[src/rtl/temp_prevent_ctrl_pkg.sv]
// rtl/temp_prevent_ctrl_pkg.sv - state codes and defaults for the temperature-prevention controller
package temp_prevent_ctrl_pkg;

  // State codes are shared with the display/debug logic, so the encoding is fixed.
  typedef enum logic [1:0] {
    ST_IDLE    = 2'd0,
    ST_PREVENT = 2'd1,
    ST_HOLD    = 2'd2,
    ST_ALARM   = 2'd3
  } state_t;

  localparam int DEF_STABLE_CYC = 4;
  localparam int DEF_HOLD_CYC   = 16;
  localparam int DEF_BLINK_DIV  = 8;
  localparam int DEF_CNT_W      = 8;

endpackage

[src/rtl/temp_prevent_ctrl_flag_qualifier.sv]
// rtl/temp_prevent_ctrl_flag_qualifier.sv - debounces a raw flag over STABLE_CYC consecutive ticks
module flag_qualifier #(
  parameter int STABLE_CYC = 4,
  parameter int CNT_W      = 8
) (
  input  logic clk,
  input  logic reset,
  input  logic tick,
  input  logic raw,
  output logic qual
);

  localparam logic [CNT_W-1:0] LAST = CNT_W'(STABLE_CYC - 1);

  logic [CNT_W-1:0] cnt;

  // Any tick where raw agrees with qual restarts the run, so short glitches never land.
  always_ff @(posedge clk or negedge reset) begin
    if (!reset) begin
      cnt  <= '0;
      qual <= 1'b0;
    end else if (raw == qual) begin
      cnt <= '0;
    end else if (tick) begin
      if (cnt >= LAST) begin
        qual <= raw;
        cnt  <= '0;
      end else begin
        cnt <= cnt + 1'b1;
      end
    end
  end

endmodule

[src/rtl/temp_prevent_ctrl.sv]
// rtl/temp_prevent_ctrl.sv - fan/alarm sequencing with flag qualification, alarm latch and fan hold
module temp_prevent_ctrl
  import temp_prevent_ctrl_pkg::*;
#(
  parameter int STABLE_CYC = DEF_STABLE_CYC,
  parameter int HOLD_CYC   = DEF_HOLD_CYC,
  parameter int BLINK_DIV  = DEF_BLINK_DIV,
  parameter int CNT_W      = DEF_CNT_W
) (
  input  logic       clk,
  input  logic       reset,
  input  logic       tick,
  input  logic       temp_preven,
  input  logic       temp_alarm,
  input  logic       ack,
  output logic       fan_on,
  output logic       led_alarm,
  output logic       alarm_latched,
  output logic [1:0] state_o
);

  localparam logic [CNT_W-1:0] HOLD_LD    = CNT_W'(HOLD_CYC);
  localparam logic [CNT_W-1:0] HOLD_LAST  = CNT_W'(1);
  localparam logic [CNT_W-1:0] BLINK_LAST = CNT_W'(BLINK_DIV - 1);

  logic             q_prev;
  logic             q_alarm;
  state_t           state;
  state_t           state_nx;
  logic [CNT_W-1:0] hold_cnt;
  logic [CNT_W-1:0] blink_cnt;

  flag_qualifier #(.STABLE_CYC(STABLE_CYC), .CNT_W(CNT_W)) u_qual_prev (
    .clk   (clk),
    .reset (reset),
    .tick  (tick),
    .raw   (temp_preven),
    .qual  (q_prev)
  );

  flag_qualifier #(.STABLE_CYC(STABLE_CYC), .CNT_W(CNT_W)) u_qual_alarm (
    .clk   (clk),
    .reset (reset),
    .tick  (tick),
    .raw   (temp_alarm),
    .qual  (q_alarm)
  );

  // Alarm always wins; an ack seen while the alarm is still qualified leaves no trace.
  always_comb begin
    state_nx = state;
    unique case (state)
      ST_IDLE: begin
        if (q_alarm)     state_nx = ST_ALARM;
        else if (q_prev) state_nx = ST_PREVENT;
      end
      ST_PREVENT: begin
        if (q_alarm)      state_nx = ST_ALARM;
        else if (!q_prev) state_nx = ST_HOLD;
      end
      ST_HOLD: begin
        if (q_alarm)                            state_nx = ST_ALARM;
        else if (q_prev)                        state_nx = ST_PREVENT;
        else if (tick && hold_cnt == HOLD_LAST) state_nx = ST_IDLE;
      end
      ST_ALARM: begin
        if (ack && !q_alarm) state_nx = ST_HOLD;
      end
      default: state_nx = ST_IDLE;
    endcase
  end

  always_ff @(posedge clk or negedge reset) begin
    if (!reset) begin
      state         <= ST_IDLE;
      hold_cnt      <= '0;
      blink_cnt     <= '0;
      fan_on        <= 1'b0;
      led_alarm     <= 1'b0;
      alarm_latched <= 1'b0;
    end else begin
      state         <= state_nx;
      fan_on        <= (state_nx != ST_IDLE);
      alarm_latched <= (state_nx == ST_ALARM);

      if (state_nx == ST_HOLD && state != ST_HOLD)
        hold_cnt <= HOLD_LD;
      else if (state == ST_HOLD && tick && hold_cnt != '0)
        hold_cnt <= hold_cnt - 1'b1;

      // Entering ALARM restarts the blink phase lit; the LED is dark everywhere else.
      if (state_nx == ST_ALARM && state != ST_ALARM) begin
        led_alarm <= 1'b1;
        blink_cnt <= '0;
      end else if (state_nx == ST_ALARM) begin
        if (tick) begin
          if (blink_cnt >= BLINK_LAST) begin
            led_alarm <= ~led_alarm;
            blink_cnt <= '0;
          end else begin
            blink_cnt <= blink_cnt + 1'b1;
          end
        end
      end else begin
        led_alarm <= 1'b0;
        blink_cnt <= '0;
      end
    end
  end

  assign state_o = state;

endmodule
[config.mk]
export PLATFORM = asap7
export DESIGN_NAME = temp_prevent_ctrl
export DESIGN_NICKNAME = d
export VERILOG_FILES = /design/src/rtl/temp_prevent_ctrl_pkg.sv /design/src/rtl/temp_prevent_ctrl_flag_qualifier.sv /design/src/rtl/temp_prevent_ctrl.sv
export SDC_FILE = /design/constraint.sdc
export NUM_CORES = 1
export LEC_CHECK = 0
export BUFFER_PORTS_ARGS = -buffer_cell BUFx2_ASAP7_75t_R
export CAP_MARGIN = 40
export CORE_AREA = 1 1 7.3 6.8
export CORNER = WC
export DETAILED_ROUTE_END_ITERATION = 6
export DIE_AREA = 0 0 8.3 7.8
export PLACE_DENSITY = 0.66
export SETUP_SLACK_MARGIN = 50.0
export SLEW_MARGIN = 20
export SYNTH_ARGS = -nofsm -noshare
export SYNTH_HDL_FRONTEND = slang
export SYNTH_SLANG_ARGS = --single-unit
[constraint.sdc]
# times in ps, capacitances in fF
create_clock -name clk -period 686 [get_ports clk]
set_input_delay 137.2 -clock clk [delete_from_list [all_inputs] [get_ports clk]]
set_output_delay 137.2 -clock clk [all_outputs]
set_load 2 [all_outputs]
==> results of run 1 <==
==> cells in the mapped netlist <==
cell and n:
OA21x2 9, AND4x2 1, OR3x1 3, NAND3x1 2
OA211x2 1, AOI21x1 4, OR4x1 1, TIEHIx1 1
BUFx6f 1, AND2x2 7, OAI21x1 6, AND3x1 10
AO21x1 4, INVx2 2, DFFASRHQNx1 22, NOR2x1 2
BUFx3 1, XNOR2x2 6, AND5x1 1, OR2x2 1
AND4x1 5, BUFx2 2, NAND2x1 10, INVx1 8
==> layer usage <==
layer / wire length, um / part of all wire
M5: 7 / 0.028
M4: 17 / 0.067
M3: 121 / 0.48
M6: 0 / 0
M2: 107 / 0.42
M7: 0 / 0
==> registers in the layout, summed over array words and instances, names as in the netlist <==
signal / cells
u_qual_alarm.qual: 1
state_o: 2
u_qual_prev.qual: 1
fan_on: 1
alarm_latched: 1
led_alarm: 1
blink_cnt: 3
u_qual_alarm.cnt: 2
u_qual_prev.cnt: 2
hold_cnt: 8
==> cells by family (layout without fill, tap and decap cells) <==
| family | after synthesis | after routing |
|---|---|---|
| simple gates | 43 | 43 |
| flops | 22 | 22 |
| xor+xnor | 6 | 6 |
| compound gates | 24 | 24 |
| buf+inv | 14 | 24 |
| other cells | 1 | 22 |
==> how the worst min path moves through the flow <==
stage                                  start                  to  slack (ps)  cells after the start
after detailed placement  u_qual_prev.cnt[1]  u_qual_prev.cnt[1]         103                      2
after CTS                              reset        blink_cnt[1]          79                      1
after global routing                   reset          state_o[1]          77                      1
after floorplan           u_qual_prev.cnt[1]  u_qual_prev.cnt[1]          99                      2
after global placement    u_qual_prev.cnt[1]  u_qual_prev.cnt[1]         103                      2
final                                  reset         hold_cnt[4]          77                      1
==> power breakdown <==
part	switching (mW)	internal [mW]	leakage (nW)
Combinational	0.0202	0.0255	116
Clock	0.00862	0.00736	6.13
Sequential	0.0120	0.0396	51.1
==> cells in the final DEF, fill, tap and decap left out, drive strengths merged <==
| master | netlist | final |
|---|---|---|
| TIEHI | 1 | 22 |
| AO21 | 4 | 4 |
| OA211 | 1 | 1 |
| AND3 | 10 | 10 |
| NAND3 | 2 | 2 |
| OR4 | 1 | 1 |
| OAI21 | 6 | 6 |
| NOR2 | 2 | 2 |
| NAND2 | 10 | 10 |
| OR3 | 3 | 3 |
| BUF | 4 | 14 |
| INV | 10 | 10 |
| OA21 | 9 | 9 |
| AND5 | 1 | 1 |
| AND4 | 6 | 6 |
| XNOR2 | 6 | 6 |
| AOI21 | 4 | 4 |
| DFFASRHQN | 22 | 22 |
| OR2 | 1 | 1 |
| AND2 | 7 | 7 |
==> area by class of cell <==
cell class                 count  area [um2]
clock buffer                   4      0.3937
fill                         198       15.83
inverter                      10      0.4666
multi-input combinational     73       7.567
sequential                    22       8.340
tap                           42       1.225
tie                           22      0.9623
timing repair buffer          10      0.7290
==> stage by stage <==
stage | setup slack (ps) | power (mW)
after floorplan | 318.0 | 0.09233
after global placement | 296.6 | 0.09738
after detailed placement | 291.7 | 0.09838
after CTS | 262.7 | 0.1139
after global routing | 249.8 | 0.1181
final | 263.2 | 0.1134
==> results.sh, run 1 <==
export IMPL_drv_slew=0
export IMPL_htree_levels=1
export IMPL_synth_seq_area_share=0.4965
export IMPL_reg2reg_slack_ps=300
export IMPL_die_w_um=8.300
export IMPL_cap_violations=0
export IMPL_clk_pin_slew_ps=56
export IMPL_use_m3=0.1073
export IMPL_dpl_cell_area_um2=19.29
export IMPL_cp_endpoint="state_o[0]"
export IMPL_fin_skew_ps=7.053
export IMPL_finalCritPeriodShare=0.6163
export IMPL_synth_compound_area_share=0.1519
export IMPL_cp_arrival_ps=286
export IMPL_slowest_delay_ps=125
export IMPL_crit_path_start_kind="flop"
export IMPL_ys_types=24
export IMPL_core_area_um2=35.52
export IMPL_cpLargestDelayFamily="flip-flops"
export IMPL_cts_buffer_depth=2
export IMPL_leakagePower_nw=173.4
export IMPL_worst_pin_slew_ps=148.2
export IMPL_grt_util_all_layers=0.05299
export IMPL_ff2ff_path_depth=4
export IMPL_hold_ws_ps=76.57
export IMPL_crit_buf_inv=2
export IMPL_syn_avg_cell_area_um2=0.1527
export IMPL_clock_latency_ps=70
export IMPL_cts_resized=0
export IMPL_crit_cells=2
export IMPL_yosysTopAreaCellShare=0.4965
export IMPL_grt_pass1_wl_um=428
export IMPL_hold_viol=0
export IMPL_critPathSlowestCell="DFFASRHQNx1"
export IMPL_initial_core_util=0.4729
export IMPL_drc_errors=0
export IMPL_synth_area_leaders="DFFASRHQNx1 50%, XNOR2x2 5.7%, OA21x2 5.5%"
export IMPL_nets=148
export IMPL_critPathKind="reg -> out"
export IMPL_gp_congestion=0.4911
export IMPL_cts_root_buf="BUFx2"
export IMPL_ys_ff_latch=22
export IMPL_worst_r2r_startpoint="hold_cnt[2]"
export IMPL_worstPathCellList="INVx1 -> BUFx2"
export IMPL_setup_viol=0
export IMPL_ant_nets=0
export IMPL_synth_area_um2=16.80
export IMPL_cts_hold_buf=0
export IMPL_synthXorXnorAreaFrac=0.05729
export IMPL_drt_wirelength_per_cell_um=1.388
export IMPL_cts_tree="done"
export IMPL_rows=21
export IMPL_synth_simple_area_share=0.2413
export IMPL_yosys_warnings=1
export IMPL_drive_gt1_frac=0.2908
export IMPL_post_cts_setup_buffers=0
export IMPL_wirelength_um=254
export IMPL_numPortBuffers=10
export IMPL_synth_comb_area_leader="simple AND/OR/NAND/NOR gates"
export IMPL_drt_initial_drc_count=24
export IMPL_path_max_fanout=5
export IMPL_vias=1048
export IMPL_dr_pass1_iters=2
export IMPL_startpoint="state_o[0]"
export IMPL_num_io_pins=11
export IMPL_grt_max_degree=23
export IMPL_die_y_um=7.800
export IMPL_hp_class="in -> async"
export IMPL_final_cell_area_um2=19.68
export IMPL_grt_remaining_overflow=0
export IMPL_min_period_ps=422.8
export IMPL_outcome="complete, no violations"
export IMPL_grtUsagem4=0.01933
export IMPL_die_area_um2=64.74
export IMPL_reg2reg_to="hold_cnt[5]"
export IMPL_max_slew_margin=0.5370
export IMPL_placed_cells=179
export IMPL_crit_required_ps=549
export IMPL_via_per_inst=5.727
export IMPL_instances_no_fill=183
export IMPL_synth_adder_area_share=0
export IMPL_fin_util=0.5542
export IMPL_diodes=0
export IMPL_fmax_mhz=2365
export IMPL_synthCells=110
export IMPL_rsz0062_at_grt="false"
export IMPL_hpwl_um=198.2
export IMPL_clock_sinks=22
export IMPL_vdd_ir_drop_max_v=0.001270
export IMPL_power_density_mw_per_mm2=5763
export IMPL_cts_buffers=3
export IMPL_tns_ps=0
export IMPL_grtUsagem2=0.1166
export IMPL_synth_largest_area_cell="DFFASRHQNx1"
export IMPL_cp_end_kind="output pin"
export IMPL_top_usage_layer="M2"
export IMPL_grt_pass1_vias=992
export IMPL_syn_to_final_growth_pct=17.19
Note: power is estimated with default switching activity, not from simulation.
==> inputs of run 2 (changes only) <==
- ABC_AREA: not set -> 1
- CORE_AREA: 1 1 7.3 6.8 -> 1 1 7.6 7.2
- DIE_AREA: 0 0 8.3 7.8 -> 0 0 8.6 8.2
- PLACE_DENSITY: 0.66 -> 0.68
- clock period: 686 -> 350 ps (I/O delays scaled with it)
==> run 2 against run 1 <==
The flow now finishes with violations (setup timing). Highest routed layer unchanged. Clock power up 65%. Routed wire length is 17% higher. Utilization is 11 points higher. Largest power group is now combinational logic. Hold slack lost 68 ps. Clock skew up 0.64 ps. Cell count increased by 39%.
==> results.sh, run 2 <==
export IMPL_largest_register_ffs=8
export IMPL_placed_cells=239
export IMPL_worst_pin_slew_ps=151.4
export IMPL_rows=22
export IMPL_grt_pass1_wl_um=526
export IMPL_syn_avg_cell_area_um2=0.1414
export IMPL_hpwl_um=238.5
export IMPL_crit_path_start_kind="flop"
export IMPL_critPathKind="reg -> reg"
export IMPL_leakagePower_nw=269.1
export IMPL_die_area_um2=70.52
export IMPL_die_y_um=8.200
export IMPL_hp_class="in -> async"
export IMPL_dr_pass1_iters=2
export IMPL_yosysMostFrequentCell="DFFASRHQNx1"
export IMPL_hold_viol=0
export IMPL_violations="setup timing"
export IMPL_grt_util_all_layers=0.05641
export IMPL_cts_root_buf="BUFx2"
export IMPL_initial_core_util=0.4846
export IMPL_final_cell_area_um2=25.91
export IMPL_top_usage_layer="M3"
export IMPL_fmax_mhz=2712
export IMPL_vias=1336
export IMPL_max_slew_margin=0.5269
export IMPL_dpl_worst_slack_ps=-18.95
export IMPL_outcome="finished with violations"
export IMPL_synth_largest_area_cell="DFFASRHQNx1"
export IMPL_rsz0062_at_grt="true"
export IMPL_syn_to_final_growth_pct=37.75
export IMPL_num_fill_cells=220
export IMPL_cts_tree="done"
export IMPL_crit_required_ps=396
export IMPL_finalCritPeriodShare=1.054
export IMPL_cts_buffer_depth=2
export IMPL_via_per_inst=5.260
export IMPL_grt_pass1_vias=1305
export IMPL_regMostFlops="hold_cnt"
export IMPL_final_common_cell="BUFx2"
export IMPL_power_density_mw_per_mm2=13950
export IMPL_die_w_um=8.600
export IMPL_total_power_mw=0.3613
export IMPL_cap_violations=0
export IMPL_fin_util=0.6675
export IMPL_synth_common_cells="22 x DFFASRHQNx1, 19 x INVx1, 14 x NAND2x1, 9 x AND2x2, 9 x AOI21x1"
export IMPL_min_period_ps=368.8
export IMPL_cp_end_kind="flop"
export IMPL_diodes=0
export IMPL_yosys_warnings=1
export IMPL_ys_types=24
export IMPL_cts_buffers=3
export IMPL_clk_pin_slew_ps=62
export IMPL_synth_seq_area_share=0.4434
export IMPL_drc_errors=0
export IMPL_nets=217
export IMPL_reg_top3="hold_cnt (8), blink_cnt (3)"
export IMPL_synth_area_um2=18.81
export IMPL_layout_setup_ws_ps=-18.80
export IMPL_final_cell_mix="35 x BUFx2, 22 x DFFASRHQNx1, 22 x TIEHIx1"
export IMPL_dpl_cell_area_um2=24.06
export IMPL_fin_skew_ps=7.697
export IMPL_drive_gt1_frac=0.4571
export IMPL_grt_remaining_overflow=0
export IMPL_multi_input_area_um2=9.317
export IMPL_ant_nets=0
export IMPL_htree_levels=1
export IMPL_numPortBuffers=10
export IMPL_num_io_pins=11
export IMPL_yosysTopAreaCellShare=0.4434
export IMPL_synthCells=133
export IMPL_seqCellArea_um2=8.340
export IMPL_cts_hold_buf=0
export IMPL_async_flop_share=1.000
export IMPL_drt_wirelength_per_cell_um=1.165
export IMPL_path_max_fanout=6
export IMPL_vdd_ir_drop_max_v=0.003536
export IMPL_gp_congestion=0.4756
export IMPL_drt_initial_drc_count=12
export IMPL_ys_flop_type="DFFASRHQNx1"
export IMPL_clock_sinks=22
export IMPL_cp_arrival_ps=415
export IMPL_ys_ff_latch=22
export IMPL_setup_viol=9
export IMPL_wirelength_um=296
export IMPL_core_area_um2=38.81
export IMPL_clock_latency_ps=72
export IMPL_grt_max_degree=23
export IMPL_drv_slew=0
export IMPL_use_m3=0.1244
export IMPL_grtUsagem4=0.01367
export IMPL_instances_no_fill=254
export IMPL_grtUsagem2=0.1182
export IMPL_synth_area_leaders="DFFASRHQNx1 44%, NAND2x1 6.5%, AOI21x1 5.6%"
-- run 2: cells by family (layout without fill, tap and decap cells) --
family,Yosys count,count (layout),share of synthesized area
simple gates,52,52,0.2736
buf+inv,25,81,0.06512
xor+xnor,6,6,0.05116
compound gates,27,27,0.1643
other cells,1,22,0.002326
flops,22,22,0.4434
-- run 2: final timing paths --
kind	startpoint	endpoint	slack (ps)	depth (start not counted)
setup / recovery	state_o[1]	hold_cnt[2]	-19	6
hold reg to reg	u_qual_prev.cnt[0]	u_qual_prev.cnt[0]	91	1
min in group clk	temp_alarm	u_qual_alarm.qual	19	2
hold / removal	reset	blink_cnt[1]	9	1
setup reg to reg	state_o[1]	hold_cnt[2]	-19	6
max in group asynchronous	reset	hold_cnt[0]	300	1
-- run 2: area by class of cell --
class / count / share of cell area
clock buffer: 3 / 0.008441
tap: 44 / 0.04952
tie: 22 / 0.03714
clock inverter: 1 / 0.002814
timing repair buffer: 54 / 0.1778
sequential: 22 / 0.3219
multi-input combinational: 85 / 0.3596
inverter: 23 / 0.04277
-- run 2: per-stage QoR --
step / hold slack [ps] / TNS (ps)
floorplan: 41.75 / -128.9
global placement: 91.39 / -126.2
CTS: 9.915 / -131.0
detailed placement: 92.67 / -142.7
global route: 9.270 / -312.9
finish: 8.503 / -127.9
-- run 2: report_power, final --
group          total, mW  internal (mW)  switching [mW]  leakage, nW
Combinational      0.236          0.124           0.112          216
Clock             0.0264        0.00797          0.0184         3.89
Sequential        0.0993         0.0819          0.0174         49.7
-- run 2: repair_timing --
action                     CTS  global route
resized for setup           19             9
setup endpoints to repair   20            23
setup buffers                6             5
pin swaps                   18             6
-- run 2: routing by layer --
layer	routed length (um)	part of all wire
M7	0	0
M6	0	0
M5	7	0.024
M4	19	0.064
M3	155	0.52
M2	114	0.39
-- run 2: critical path, stage by stage, from the launching register on --
cell and delay, ps:
DFFASRHQNx1 121, NOR2x1 44, AO21x2 52, NAND2x2 18, AO21x1 35, NOR2x2 46, NOR2x2 22
